### src/rtl/button_pkg.sv
// Shared timing constants and per-channel event record for the button debouncer.
package button_pkg;

  localparam int CLK_HZ        = 100_000_000;
  localparam int DEBOUNCE_20MS = CLK_HZ / 50;
  localparam int LONG_500MS    = CLK_HZ / 2;

  typedef struct packed {
    logic press;
    logic rel;
    logic long_p;
    logic long_h;
  } btn_evt_t;

endpackage

### src/rtl/debounce_channel.sv
// One button channel: 2-flop sync, debounce counter, press/release pulses and,
// when BUTTON_LONG_PRESS_EN is defined, the long-press hold counter.
module debounce_channel
  import button_pkg::*;
#(
  parameter int DEBOUNCE_CYCLES = DEBOUNCE_20MS
`ifdef BUTTON_LONG_PRESS_EN
  , parameter int LONG_CYCLES = LONG_500MS
`endif
) (
  input  logic     clk_100M,
  input  logic     rst,
  input  logic     button,
  output logic     level,
  output btn_evt_t evt
);

  localparam int             DW      = $clog2(DEBOUNCE_CYCLES + 1);
  localparam logic [DW-1:0]  DB_LAST = DW'(DEBOUNCE_CYCLES - 1);

  logic [1:0]    sync_q, sync_d;
  logic [DW-1:0] db_cnt_q, db_cnt_d;
  logic          level_q, level_d;
  logic          press_q, press_d;
  logic          rel_q, rel_d;
  logic          long_p, long_h;

  // Any cycle where sync matches the accepted level wipes the count.
  always_comb begin
    sync_d   = {sync_q[0], button};
    level_d  = level_q;
    db_cnt_d = '0;
    if (sync_q[1] != level_q) begin
      if (db_cnt_q == DB_LAST) level_d  = sync_q[1];
      else                     db_cnt_d = db_cnt_q + 1'b1;
    end
    press_d = level_d & ~level_q;
    rel_d   = ~level_d & level_q;
  end

  always_ff @(posedge clk_100M or posedge rst) begin
    if (rst) begin
      sync_q   <= '0;
      db_cnt_q <= '0;
      level_q  <= 1'b0;
      press_q  <= 1'b0;
      rel_q    <= 1'b0;
    end else begin
      sync_q   <= sync_d;
      db_cnt_q <= db_cnt_d;
      level_q  <= level_d;
      press_q  <= press_d;
      rel_q    <= rel_d;
    end
  end

`ifdef BUTTON_LONG_PRESS_EN
  localparam int            HW       = $clog2(LONG_CYCLES + 1);
  localparam logic [HW-1:0] HOLD_MAX = HW'(LONG_CYCLES);

  logic [HW-1:0] hold_q, hold_d;
  logic          long_p_q, long_p_d;
  logic          long_h_q, long_h_d;

  // Pulse only on the edge into saturation, and never alongside a release.
  always_comb begin
    hold_d = '0;
    if (level_q) hold_d = (hold_q == HOLD_MAX) ? hold_q : hold_q + 1'b1;
    long_p_d = level_d && (hold_d == HOLD_MAX) && (hold_q != HOLD_MAX);
    long_h_d = long_h_q;
    if (rel_d)         long_h_d = 1'b0;
    else if (long_p_d) long_h_d = 1'b1;
  end

  always_ff @(posedge clk_100M or posedge rst) begin
    if (rst) begin
      hold_q   <= '0;
      long_p_q <= 1'b0;
      long_h_q <= 1'b0;
    end else begin
      hold_q   <= hold_d;
      long_p_q <= long_p_d;
      long_h_q <= long_h_d;
    end
  end

  assign long_p = long_p_q;
  assign long_h = long_h_q;
`else
  assign long_p = 1'b0;
  assign long_h = 1'b0;
`endif

  assign level = level_q;
  assign evt   = '{press: press_q, rel: rel_q, long_p: long_p, long_h: long_h};

endmodule

### src/rtl/button_debounce_array.sv
// N_CH independent debounced buttons with press/release/long-press events.
// Long-press logic is built only when BUTTON_LONG_PRESS_EN is defined.
module button_debounce_array
  import button_pkg::*;
#(
  parameter int N_CH            = 4,
  parameter int DEBOUNCE_CYCLES = DEBOUNCE_20MS,
  parameter int LONG_CYCLES     = LONG_500MS
) (
  input  logic            clk_100M,
  input  logic            rst,
  input  logic [N_CH-1:0] BUTTON,
  output logic [N_CH-1:0] button_level,
  output logic [N_CH-1:0] press_pulse,
  output logic [N_CH-1:0] release_pulse,
  output logic [N_CH-1:0] long_pulse,
  output logic [N_CH-1:0] long_hold
);

  btn_evt_t [N_CH-1:0] evt;

  if (DEBOUNCE_CYCLES < 2 || LONG_CYCLES <= DEBOUNCE_CYCLES || N_CH < 1 || N_CH > 32) begin : g_bad_cfg
    $error("button_debounce_array: illegal parameter combination");
  end

  for (genvar gi = 0; gi < N_CH; gi++) begin : g_ch
    debounce_channel #(
      .DEBOUNCE_CYCLES(DEBOUNCE_CYCLES)
`ifdef BUTTON_LONG_PRESS_EN
      , .LONG_CYCLES(LONG_CYCLES)
`endif
    ) u_ch (
      .clk_100M (clk_100M),
      .rst      (rst),
      .button   (BUTTON[gi]),
      .level    (button_level[gi]),
      .evt      (evt[gi])
    );
    assign press_pulse[gi]   = evt[gi].press;
    assign release_pulse[gi] = evt[gi].rel;
    assign long_pulse[gi]    = evt[gi].long_p;
    assign long_hold[gi]     = evt[gi].long_h;
  end

endmodule
### config.mk
export PLATFORM = asap7
export DESIGN_NAME = button_debounce_array
export DESIGN_NICKNAME = d
export VERILOG_FILES = /design/src/rtl/button_pkg.sv /design/src/rtl/debounce_channel.sv /design/src/rtl/button_debounce_array.sv
export SDC_FILE = /design/constraint.sdc
export NUM_CORES = 1
export LEC_CHECK = 0
export BUFFER_PORTS_ARGS = -buffer_cell BUFx2_ASAP7_75t_R
export CORE_ASPECT_RATIO = 0.6
export CORE_MARGIN = 3
export CORE_UTILIZATION = 45
export CORNER = WC
export DETAILED_ROUTE_END_ITERATION = 7
export GPL_ROUTABILITY_DRIVEN = 0
export GPL_TIMING_DRIVEN = 0
export PLACE_DENSITY = 0.7
export SLEW_MARGIN = 40
export SYNTH_ARGS = -nofsm -noshare
export SYNTH_HDL_FRONTEND = slang
export SYNTH_SLANG_ARGS = --single-unit
export TNS_END_PERCENT = 50
### constraint.sdc
# times in ps, capacitances in fF
create_clock -name clk_100M -period 1650 [get_ports clk_100M]
set_input_delay 247.5 -clock clk_100M [delete_from_list [all_inputs] [get_ports clk_100M]]
set_output_delay 247.5 -clock clk_100M [all_outputs]
set_load 0.5 [all_outputs]
### asap7_excerpts/config.mk
# Some lines of asap7/config.mk
# A value set with ?= is a default, which the design's own settings replace.
export DONT_USE_CELLS          = *x1p*_ASAP7* *xp*_ASAP7*
export DONT_USE_CELLS          += SDF* ICG*
export IO_PLACER_H             ?= M4
export IO_PLACER_V             ?= M5
export PLACE_DENSITY ?= 0.60
export MIN_ROUTING_LAYER       ?= M2
export MIN_CLK_ROUTING_LAYER   ?= M4
export MAX_ROUTING_LAYER       ?= M7
### asap7_excerpts/tech.lef
# Some lines of asap7/lef/asap7_tech_1x_201209.lef
LAYER M2
  TYPE ROUTING ;
  DIRECTION HORIZONTAL ;
  WIDTH 0.018 ;
  PITCH 0.045 0.036 ;
END M2
LAYER M3
  TYPE ROUTING ;
  DIRECTION VERTICAL ;
  PITCH 0.036 ;
  WIDTH 0.018 ;
END M3
LAYER M4
  TYPE ROUTING ;
  DIRECTION HORIZONTAL ;
  PITCH 0.048 ;
  WIDTH 0.024 ;
END M4
LAYER M5
  TYPE ROUTING ;
  DIRECTION VERTICAL ;
  PITCH 0.048 ;
  WIDTH 0.024 ;
END M5
LAYER M6
  TYPE ROUTING ;
  DIRECTION HORIZONTAL ;
  PITCH 0.064 ;
  WIDTH 0.032 ;
END M6
LAYER M7
  TYPE ROUTING ;
  DIRECTION VERTICAL ;
  PITCH 0.064 ;
  WIDTH 0.032 ;
  TYPE ROUTING ;
  DIRECTION VERTICAL ;
END M7
# Some lines of asap7/lef/asap7sc7p5t_28_R_1x_220121a.lef
SITE asap7sc7p5t
  CLASS CORE ;
  SIZE 0.054 BY 0.270 ;
END asap7sc7p5t
### asap7_excerpts/setRC.tcl
# Some lines of asap7/setRC.tcl
# kohm/um and fF/um, for estimates until the routed wires are extracted.
set_layer_rc -layer M2 -resistance 4.62311E-02 -capacitance 1.84542E-01
set_layer_rc -layer M3 -resistance 3.63251E-02 -capacitance 1.53955E-01
set_layer_rc -layer M4 -resistance 2.03083E-02 -capacitance 1.89434E-01
set_layer_rc -layer M5 -resistance 1.93005E-02 -capacitance 1.71593E-01
set_layer_rc -layer M6 -resistance 1.18619E-02 -capacitance 1.76146E-01
set_layer_rc -layer M7 -resistance 1.25311E-02 -capacitance 1.47030E-01
set_wire_rc -signal -resistance 3.23151E-02 -capacitance 1.73323E-01
set_wire_rc -clock -resistance 5.13971E-02 -capacitance 1.44549E-01
### asap7_excerpts/cells.lib
/* Parts of the Liberty data used for synthesis and timing (excerpt, values as in the source).
   Cells: for some kinds of gate, the type with the most instances after synthesis (run 1). It also
   covers part of the worst setup path after layout (run 1). Some of that path's arcs have their
   delay table, with only the index points near the path's slews and loads. All files have the units
   and conditions of the first. Other cells, attributes and tables are omitted. */
/* asap7/lib/NLDM/asap7sc7p5t_INVBUF_RVT_SS_nldm_220122.lib.gz */
library (asap7sc7p5t_INVBUF_RVT_SS_nldm_211120) {
  delay_model : table_lookup;
  capacitive_load_unit (1,ff);
  leakage_power_unit : "1pW";
  time_unit : "1ps";
  voltage_unit : "1V";
  nom_temperature : 100;
  nom_voltage : 0.63;
  operating_conditions (PVT_0P63V_100C) {
    process : 1;
    temperature : 100;
    voltage : 0.63;
  }
  lu_table_template (delay_template_7x7_x1) {
    variable_1 : input_net_transition;
    variable_2 : total_output_net_capacitance;
  }
  cell (BUFx2_ASAP7_75t_R) {
    area : 0.0729;
    pin (Y) {
      direction : output;
      function : "A";
      max_capacitance : 92.16;
      timing () {
        related_pin : "A";
        timing_sense : positive_unate;
        timing_type : combinational;
        cell_rise (delay_template_7x7_x1) {
          index_1 ("10, 20, 40");
          index_2 ("1.44, 2.88, 5.76");
          values ( \
            "26.3042, 31.6256, 41.1868", \
            "29.897, 35.1704, 44.8399", \
            "36.702, 41.9959, 51.6744" \
          );
        }
      }
    }
    pin (A) {
      direction : input;
      capacitance : 0.5065;
    }
  }
  cell (INVx1_ASAP7_75t_R) {
    area : 0.04374;
    pin (Y) {
      direction : output;
      function : "!A";
      max_capacitance : 46.08;
      timing () {
        related_pin : "A";
        timing_sense : negative_unate;
        timing_type : combinational;
        cell_rise (delay_template_7x7_x1) {
          index_1 ("20, 40, 80");
          index_2 ("0.72, 1.44");
          values ( \
            "15.21, 20.0288", \
            "20.1677, 26.8262", \
            "26.7299, 36.0015" \
          );
        }
      }
    }
    pin (A) {
      direction : input;
      capacitance : 0.578766;
    }
  }
}
/* asap7/lib/NLDM/asap7sc7p5t_SEQ_RVT_SS_nldm_220123.lib */
library (asap7sc7p5t_SEQ_RVT_SS_nldm_220123) {
  lu_table_template (delay_template_7x7) {
    variable_1 : input_net_transition;
    variable_2 : total_output_net_capacitance;
  }
  cell (DFFASRHQNx1_ASAP7_75t_R) {
    area : 0.37908;
    leakage_power () {
      value : 4004.39;
    }
    pin (QN) {
      direction : output;
      function : "IQN";
      max_capacitance : 46.08;
      timing () {
        related_pin : "CLK";
        timing_sense : non_unate;
        timing_type : rising_edge;
        cell_fall (delay_template_7x7) {
          index_1 ("40, 80");
          index_2 ("1.44, 2.88, 5.76");
          values ( \
            "102.134, 116.347, 136.878", \
            "113.186, 127.4, 147.952" \
          );
        }
      }
    }
    pin (CLK) {
      direction : input;
      capacitance : 0.433982;
    }
    pin (D) {
      direction : input;
      capacitance : 0.527811;
    }
    pin (RESETN) {
      direction : input;
      capacitance : 0.704025;
    }
    pin (SETN) {
      direction : input;
      capacitance : 1.02641;
    }
    ff (IQN,IQNN) {
      clear : "!SETN";
      clocked_on : "CLK";
      next_state : "!D";
      preset : "!RESETN";
    }
  }
}
/* asap7/lib/NLDM/asap7sc7p5t_SIMPLE_RVT_SS_nldm_211120.lib.gz */
library (asap7sc7p5t_SIMPLE_RVT_SS_nldm_211120) {
  cell (AND3x1_ASAP7_75t_R) {
    area : 0.08748;
    leakage_power () {
      value : 1507.8;
    }
    pin (Y) {
      direction : output;
      function : "(A * B * C)";
      max_capacitance : 46.08;
    }
    pin (A) {
      direction : input;
      capacitance : 0.548668;
    }
    pin (B) {
      direction : input;
      capacitance : 0.511133;
    }
    pin (C) {
      direction : input;
      capacitance : 0.510343;
    }
  }
  cell (NAND2x1_ASAP7_75t_R) {
    area : 0.08748;
    leakage_power () {
      value : 1019.9;
    }
    pin (Y) {
      direction : output;
      function : "(!A) + (!B)";
      max_capacitance : 46.08;
    }
    pin (A) {
      direction : input;
      capacitance : 0.924899;
    }
    pin (B) {
      direction : input;
      capacitance : 0.924444;
    }
  }
}
Yosys cells after proc, flatten, opt, wreduce, memory -nomap -nowiden
Cells that the tools add are included.

Register bits after elaboration: 104. Input bits: 6. Output and inout bits: 20. Word-level logic and storage cells: 64.

Add/sub/neg operators: 4. Eq/ne operators: 8. Mux-type cells: 16. Bitwise gates (word level): 16.

Operator list (number): two-way mux 21 bit (8); adder 21 x 1 -> 21 bit, second input constant (4); equality test 21 bit, second input constant (4); bitwise AND 1 bit (8); two-way mux 1 bit (8); inverter 1 bit (8); != test 1 bit (4).

Logic depth before layout (Yosys ltp)
Gate-level depths: netlist (run 1).

Depth after elaboration: 5. Depth in mapped cells: 7. Depth with buffers taken out: 5.

Hierarchy
From an unflattened synthesis (run 1), not the netlist that was laid out.

Cells, all modules: 568. Area total of the unflattened synthesis: 86.197 um^2.

Modules (own cells, without submodules): debounce_channel (instances 4, cells an instance 142, area each 21.549 um^2, sequential area each 9.856 um^2).

Worst setup path before layout (run 1)
No wires, ideal clock.

Kind: register to register. Start point: reg g_ch[0].u_ch.db_cnt_q[0]. End point: reg g_ch[0].u_ch.db_cnt_q[17]. Setup time: 33.8 ps. Arrival: 468.0 ps. Data required time: 1616.2 ps. Slack: 1148.1 ps. Stages on the path, launching flop included: 7. Clock period less this slack: 501.9 ps. Cells stage by stage: DFFASRHQNx1 -> OR5x1 -> OR5x1 -> BUFx3 -> OR4x1 -> XOR2x2 -> AND2x2.

Cells in the longest elaborated chain, start to end: 3. Elaborated cells between the ends (all ways): 4. Those cells by class: add/sub (1); eq/ne (1); mux (2).

RTL lines: start: declaration (RTL line debounce_channel.sv:22) `logic [DW-1:0] db_cnt_q, db_cnt_d;`; start signal: assignment (RTL line debounce_channel.sv:50) `db_cnt_q <= db_cnt_d;`; adder 21 x 1 -> 21 bit / equality test 21 bit (equally long branches) (RTL line debounce_channel.sv:35, debounce_channel.sv:34); two-way mux 21 bit (*) (RTL line debounce_channel.sv:34) `if (db_cnt_q == DB_LAST) level_d = sync_q[1];`; two-way mux 21 bit (*) (RTL line debounce_channel.sv:33) `if (sync_q[1] != level_q) begin`; net g_ch[0].u_ch.db_cnt_d[17] (RTL line debounce_channel.sv:22).

Mark *: on every way through the listed nets, which the timed path passes. The rest lies on a longest branch.

Worst setup path after layout (run 1)
Start point: reg g_ch[0].u_ch.level_q. End point: out button_level[0].

RTL lines: start: declaration (RTL line debounce_channel.sv:23) `logic level_q, level_d;`; start signal: assignment (RTL line debounce_channel.sv:51) `level_q <= level_d;`; end: declaration (RTL line button_debounce_array.sv:13) `output logic [N_CH-1:0] button_level,`.

No word-level cell between the ends.

Use of the excerpt's cells after synthesis (run 1)
Cells by type: DFFASRHQNx1 (number 104, total area 39.424 um^2); AND3x1 (number 70, total area 6.124 um^2); NAND2x1 (number 51, total area 4.461 um^2); INVx1 (number 48, total area 2.100 um^2); BUFx2 (number 29, total area 2.114 um^2); other types (21) (number 178, total area 18.706 um^2); all cells (number 480, total area 72.929 um^2).

Cell delays on the worst setup path of the routed design (run 1)
Extracted parasitics: loads include the wires, and delays are computed at the effective capacitance, not at the whole load.

Kind: register to output. Launch clock arrival: 94.9 ps.

Arc by arc: DFFASRHQNx1 (arc CLK to QN, transitions rise to fall, input wire delay 0.0 ps, input slew 42.8 ps, load 3.43 fF, arc delay 120.8 ps, arrival at the output 215.7 ps); INVx1 (arc A to Y, transitions fall to rise, input wire delay 0.2 ps, input slew 66.5 ps, load 1.19 fF, arc delay 29.9 ps, arrival at the output 245.9 ps); BUFx2 (arc A to Y, transitions rise to rise, input wire delay 0.0 ps, input slew 35.4 ps, load 0.60 fF, arc delay 32.0 ps, arrival at the output 278.0 ps); BUFx2 (arc A to Y, transitions rise to rise, input wire delay 0.0 ps, input slew 11.5 ps, load 0.88 fF, arc delay 24.7 ps, arrival at the output 302.8 ps).

Arrival: 302.9 ps. Data required time: 1402.5 ps. Slack: 1099.6 ps.

==> reports/results.tsv, run 1 <==
stage	metric	value	unit
sta	fmax	1.82	GHz
critical_path	worst r2r src	g_ch[0].u_ch.db_cnt_q[0]$_DFF_PP0_	
floorplanning	Starting Density	0.472	
critical_path	Worst EP required	1403	ps
routing	vias post-DR	4686	
floorplanning	Die Y	15.9	um
routing	routed length per placed instance	1.75	um
sta	Slew HR	0.698	
cts	CTS Hold Buffers Added	0	
sta	Setup-failing EPs final	0	
cts	CTS buffer count	9	
floorplanning	Rows	35	
placement	dpl cells	681	
routing	final WL	1.22	mm
yosys	Ys Warns	1	
finish	nets	628	
cts	CTS tree	done	
routing	DRT iter0 DRCs	84	
sta	Final Hold Fails	0	
cts	number of resized instances in the post-cts repair step	0	
floorplanning	boundary pin count	26	
critical_path	Crit Path Max Fanout	4	
cts	CTS Buffer Depth	2	
critical_path	Worst EP arrival	303	ps
run_status	status	complete, no violations	
cts	post-CTS setup buffer count	0	
cts	clock root buffer	BUFx4	
grt	largest net degree at the start of global routing	26	
yosys	Seq/Total Area, Yosys	0.541	
grt	vias in the first global route	4195	
cts	CTS Sinks	104	
sta	setup tns final	0	ps
yosys	post-synthesis instance total	480	
routing	M3 WL post-DR	573	um
finish	area delta synth->final	14.7	%
finish	Non-Filler Instances	695	
finish	FILL cells	785	
routing	routed length on M4	89	um
yosys	top cell type by total area after synthesis	DFFASRHQNx1	
sta	unrepaired setup endpoints after global routing	no	
grt	first-pass GRT wire length	2.01	mm
sta	Final Max Tran Viols	0	
sta	final critical-path share of the clock period	0.334	
routing	DRC Markers	0	
grt	GRT Util Overall	0.0419	
finish	Antenna diodes	0	
floorplanning	die width	22.4	um
cts	# H-tree levels	3	
grt	Overflow after GRT	0	
yosys	syn avg cell area	0.152	um2
finish	ratio of cells with drive above 1 in the final layout	0.216	
power_and_ir_drop	Cell Pwr Density	865	mW/mm2
sta	Tightest Pin Transition	96.7	ps
critical_path	R2R Setup Slk	1116	ps
power_and_ir_drop	Peak VDD IR	0.495	mV
cts	worst skew pair latency	97	ps
run	max-cap violations	0	
min_path	Hold Crit Class	reg -> reg	
sta	min Tclk post-route	550	ps
placement	detailed placement HPWL	905	um
critical_path	crit path kind	reg -> out	
yosys	largest cells by area after synthesis	DFFASRHQNx1, AND3x1, NAND2x1	
routing	WL M2	533	um
yosys	count of cell types in the netlist	26	
critical_path	CP Launch Type	flop	
yosys	top-area cell type share of the netlist area	0.541	
power_and_ir_drop	Static Leak	829	nW
routing	Avg Vias per Cell	6.74	
routing	Top Layer Used	M5	
floorplanning	die area	356	um2
critical_path	CP endpoint kind	output port	
placement	number of port buffers	17	
routing	first-pass iteration count of the detailed router	3	
critical_path	Critical Path Start	g_ch[0].u_ch.level$_DFF_PP0_	
sta	skew final	7.97	ps
floorplanning	Core ar.	155	um2
finish	Util after Layout	0.541	
min_path	hold_sp	g_ch[2].u_ch.sync_q[0]$_DFF_PP0_	
yosys	Synth Cell Area	72.9	um2
routing	Routed Antenna Nets	0	
cts	Clk pin slew, worst setup/hold paths	43	ps
yosys	FF+latch count, synth	104	
## logic make-up (layout without fill, tap and decap cells)
group / after synthesis / after routing / synth area share
buf+inv: 80 / 115 / 0.0614
compound gates: 31 / 31 / 0.0480
flops: 104 / 104 / 0.541
other cells: 2 / 112 / 0.00120
simple gates: 243 / 243 / 0.305
xor+xnor: 20 / 20 / 0.0440
## power by group
part / switching [W] / internal (W)
sequential: 0.000000898 / 0.0000341
clock: 0.0000180 / 0.0000122
combinational: 0.00000398 / 0.00000228
total: 0.0000229 / 0.0000487
## path summary, 6_finish.rpt
| path | depth (start not counted) | to |
|---|---|---|
| worst max-delay path | 3 | button_level[0] |
| worst min-delay path | 1 | g_ch[2].u_ch.sync_q[1]$_DFF_PP0_ |
| worst max register to register | 6 | g_ch[0].u_ch.db_cnt_q[17]$_DFF_PP0_ |
| worst min register to register | 1 | g_ch[2].u_ch.sync_q[1]$_DFF_PP0_ |
| max in group asynchronous | 4 | g_ch[2].u_ch.sync_q[0]$_DFF_PP0_ |
| min in group asynchronous | 2 | g_ch[3].u_ch.db_cnt_q[18]$_DFF_PP0_ |
## state kept, by name, indices dropped and copies added, names as in the netlist
| signal | count |
|---|---|
| g_ch.u_ch.db_cnt_q | 84 |
| g_ch.u_ch.press_q | 4 |
| g_ch.u_ch.rel_q | 4 |
| g_ch.u_ch.level | 4 |
| g_ch.u_ch.sync_q | 8 |
## through the flow
stage	power, W	setup WS [ps]	hold WS (ps)	area, um2
2_1_floorplan	0.0000416	914	67.2	77.7
3_3_place_gp	0.0000424	752	67.8	81.0
3_5_place_dp	0.0000432	1125	68.4	82.1
4_1_cts	0.0000730	1095	61.0	83.7
5_1_grt	0.0000752	1076	63.1	83.7
6_report	0.0000724	1100	60.9	83.7
## cells in the mapped netlist
cell type	n
AND2x2	19
AND2x4	1
AND3x1	70
AND4x1	7
AND5x1	3
AO21x1	1
AO32x1	1
AOI21x1	2
BUFx2	29
BUFx3	3
DFFASRHQNx1	104
INVx1	48
NAND2x1	51
NOR2x1	4
NOR3x1	1
OA211x2	3
OA21x2	6
OAI21x1	18
OR2x2	18
OR3x1	37
OR4x1	19
OR5x1	13
TIEHIx1	1
TIELOx1	1
XNOR2x2	2
XOR2x2	18
## cells in the final DEF, fill, tap and decap left out, drive strengths merged, types with 13 or more instances in the layout
master,n
AND3,70
OR4,19
XOR2,18
OR2,18
AND2,20
NAND2,51
INV,50
OAI21,18
OR5,13
OR3,37
DFFASRHQN,104
TIEHI,104
BUF,65
## per-layer routing
layer | vias to the layer above | global-route usage
M6 | 0 | 0
M4 | 26 | 0.0146
M3 | 246 | 0.0782
M2 | 2639 | 0.103
M1 | 1775 | -
M7 | - | 0
M5 | 0 | 0.00794
## layout make-up
class                           count  area, um2  area share
Sequential cell                   104       39.4       0.471
Multi-Input combinational cell    294       28.9       0.346
Tie cell                          112       4.90      0.0586
Buffer                             32       2.38      0.0284
Timing Repair Buffer               21       2.29      0.0274
Inverter                           48       2.14      0.0256
Tap cell                           70       2.04      0.0244
Clock buffer                       12       1.37      0.0164
Clock inverter                      2      0.175     0.00209
## critical path, cell delays in order, from the launching register on
cell,delay (ps)
DFFASRHQNx1,121
INVx1,30
BUFx2,32
BUFx2,25
No activity file was read; power rests on OpenSTA's default activity.
==> inputs of run 2 (changes only) <==
ABC_AREA = 1   (was unset)
PLACE_DENSITY = 0.69   (was 0.7)
clock period = 520 ps   (was 1650 ps; I/O delays follow)
==> run 2 against run 1 <==
Effect of this change:
- via count grew 24%
- die area increased by 17%
- synthesized cell count is 43% higher
- critical endpoint is now g_ch[3].u_ch.db_cnt_q[17]$_DFF_PP0_
==> reports/results.tsv, run 2 <==
stage	metric	value	unit
run_status	status	complete, no violations	
finish	Most flops, register	g_ch.u_ch.db_cnt_q	
yosys	top cell type by total area after synthesis	DFFASRHQNx1	
critical_path	Top delay family on crit path	simple AND/OR/NAND/NOR gates	
cts	CTS tree	done	
critical_path	Worst Path Buf+Inv	1	
placement	DP Area	101	um2
floorplanning	Rows	39	
cts	CTS Sinks	104	
yosys	predominant post-synthesis flop cell	DFFASRHQNx1	
cts	# H-tree levels	3	
grt	GRT Util Overall	0.0466	
cts	worst skew pair latency	101	ps
floorplanning	boundary pin count	26	
yosys	ys async rst share	1.00	
grt	largest net degree at the start of global routing	35	
routing	first-pass iteration count of the detailed router	3	
yosys	Seq/Total Area, Yosys	0.431	
routing	M3 WL post-DR	724	um
finish	Largest register FFs	84	
sta	Slew HR	0.488	
sta	Final Hold Fails	0	
critical_path	Worst EP arrival	492	ps
grt	first-pass GRT wire length	2.59	mm
cts	CTS Buffer Depth	2	
grt	Overflow after GRT	0	
sta	Final Max Tran Viols	0	
yosys	post-synthesis instance total	685	
sta	final critical-path share of the clock period	0.816	
floorplanning	Starting Density	0.473	
yosys	syn avg cell area	0.133	um2
cts	Clk pin slew, worst setup/hold paths	46	ps
yosys	Ys Warns	1	
routing	WL M2	680	um
placement	number of port buffers	17	
power_and_ir_drop	Tot Pwr	0.000227	W
grt	vias in the first global route	5446	
yosys	FF+latch count, synth	104	
cts	clock root buffer	BUFx4	
finish	ratio of cells with drive above 1 in the final layout	0.192	
yosys	Post-synth top cells	NOR2x1, INVx1, DFFASRHQNx1	
finish	most common cell after layout, fill and taps aside	NOR2x1	
yosys	most common cell in the synthesized netlist	NOR2x1	
finish	Util after Layout	0.532	
floorplanning	die width	24.4	um
routing	routed length per placed instance	1.68	um
power_and_ir_drop	Static Leak	977	nW
cts	number of resized instances in the post-cts repair step	0	
critical_path	Crit Path Max Fanout	6	
routing	routed length on M4	108	um
routing	Avg Vias per Cell	6.31	
power_and_ir_drop	Peak VDD IR	0.934	mV
sta	skew final	9.16	ps
yosys	Synth Cell Area	91.4	um2
yosys	top-area cell type share of the netlist area	0.431	
critical_path	CP Launch Type	flop	
routing	Routed Antenna Nets	0	
min_path	Hold Crit Class	in -> async	
yosys	count of cell types in the netlist	32	
finish	area delta synth->final	12.6	%
finish	fin area	103	um2
routing	final WL	1.54	mm
yosys	largest cells by area after synthesis	DFFASRHQNx1, NOR2x1, NAND2x1	
finish	Regs by FF count	g_ch.u_ch.db_cnt_q (84), g_ch.u_ch.sync_q (8)	
routing	DRT iter0 DRCs	154	
floorplanning	Core ar.	193	um2
floorplanning	Die Y	17.0	um
sta	min Tclk post-route	424	ps
run	max-cap violations	0	
cts	CTS buffer count	9	
critical_path	Worst EP required	587	ps
finish	most frequent cells in the layout	NOR2x1, INVx1, DFFASRHQNx1, TIEHIx1, NAND2x1	
critical_path	crit path kind	reg -> reg	
placement	detailed placement HPWL	1.22	mm
sta	setup tns final	0	ps
critical_path	CP endpoint kind	flop	
finish	nets	841	
sta	Tightest Pin Transition	164	ps
sta	Setup-failing EPs final	0	
critical_path	Critical Path Slowest Stage Cell	DFFASRHQNx1	
finish	Antenna diodes	0	
routing	DRC Markers	0	
power_and_ir_drop	Cell Pwr Density	2200	mW/mm2
routing	vias post-DR	5797	
floorplanning	die area	416	um2
sta	fmax	2.36	GHz
critical_path	CP Cell Sequence	NOR2x1, NAND2x1, NOR2x1, AOI21x1, INVx1, AOI21x1	
sta	hold_ws	13.1	ps
critical_path	CP max stage delay	108	ps
sta	unrepaired setup endpoints after global routing	no	
run 2: changes by cell type in the layout (fill, tap and decap cells not counted), sizes merged, moves of 17 or more:
cell,before,now
AND3,70,44
AOI21,2,24
INV,50,114
NAND2,51,96
NAND3,0,26
NOR2,4,111
OR3,37,9
OR4,19,2
run 2: path summary, 6_finish.rpt:
| path | startpoint | end | slack [ps] | cells past startpoint |
|---|---|---|---|---|
| max | g_ch[3].u_ch.db_cnt_q[0]$_DFF_PP0_ | g_ch[3].u_ch.db_cnt_q[17]$_DFF_PP0_ | 96 | 6 |
| min | rst | g_ch[1].u_ch.db_cnt_q[17]$_DFF_PP0_ | 13 | 3 |
| max reg2reg | g_ch[3].u_ch.db_cnt_q[0]$_DFF_PP0_ | g_ch[3].u_ch.db_cnt_q[17]$_DFF_PP0_ | 96 | 6 |
| min reg2reg | g_ch[0].u_ch.sync_q[0]$_DFF_PP0_ | g_ch[0].u_ch.sync_q[1]$_DFF_PP0_ | 62 | 1 |
| max in group asynchronous | rst | g_ch[0].u_ch.sync_q[0]$_DFF_PP0_ | 374 | 5 |
| min in group clk_100M | BUTTON[3] | g_ch[3].u_ch.sync_q[0]$_DFF_PP0_ | 24 | 3 |
run 2: timing repair:
action | in CTS | in global routing
setup buffers | 0 | 0
endpoints found under the hold margin | 21 | 0
hold buffers | 9 | 0
run 2: area by class of cell:
class / instances / area [um2]
plain buffers: 32 / 2.51
clock buffers: 11 / 1.06
clock inverters: 5 / 0.394
fillers: 1020 / 90.5
inverters: 109 / 4.91
multi-input cells: 438 / 44.5
flip-flops and latches: 104 / 39.4
well taps: 78 / 2.27
tie cells: 112 / 4.90
repair buffers: 29 / 2.86
run 2: where the power goes:
| group | switching, W | internal [W] |
|---|---|---|
| logic | 0.0000156 | 0.00000739 |
| registers | 0.00000224 | 0.000108 |
| clock network | 0.0000617 | 0.0000310 |
| total | 0.0000795 | 0.000146 |
run 2: kinds of logic (layout without fill, tap and decap cells):
kind of cell | count (synthesis) | after routing | synth area share
AO/OA/AOI/OAI | 77 | 77 | 0.0912
XOR/XNOR | 12 | 12 | 0.0211
AND/OR/NAND/NOR | 349 | 349 | 0.375
flip-flops | 104 | 104 | 0.431
other | 2 | 112 | 0.000957
buffers and inverters | 141 | 186 | 0.0804
run 2: through the flow:
step,instances,setup WS (ps)
floorplan,795,142
global placement,890,103
detailed placement,893,98.6
CTS,918,89.3
global route,918,73.0
finish,918,95.8
run 2: metal layers:
| layer | share of wire | global-route usage |
|---|---|---|
| M7 | 0 | 0 |
| M6 | 0 | 0 |
| M5 | 0.018 | 0.00830 |
| M4 | 0.070 | 0.0142 |
| M3 | 0.47 | 0.0885 |
| M2 | 0.44 | 0.115 |
run 2: worst reg2reg max path, stage delays in order, from the launching register on:
cell,delay (ps)
DFFASRHQNx1,108
NOR2x1,43
NAND2x1,50
NOR2x1,54
AOI21x1,51
INVx1,58
AOI21x1,29
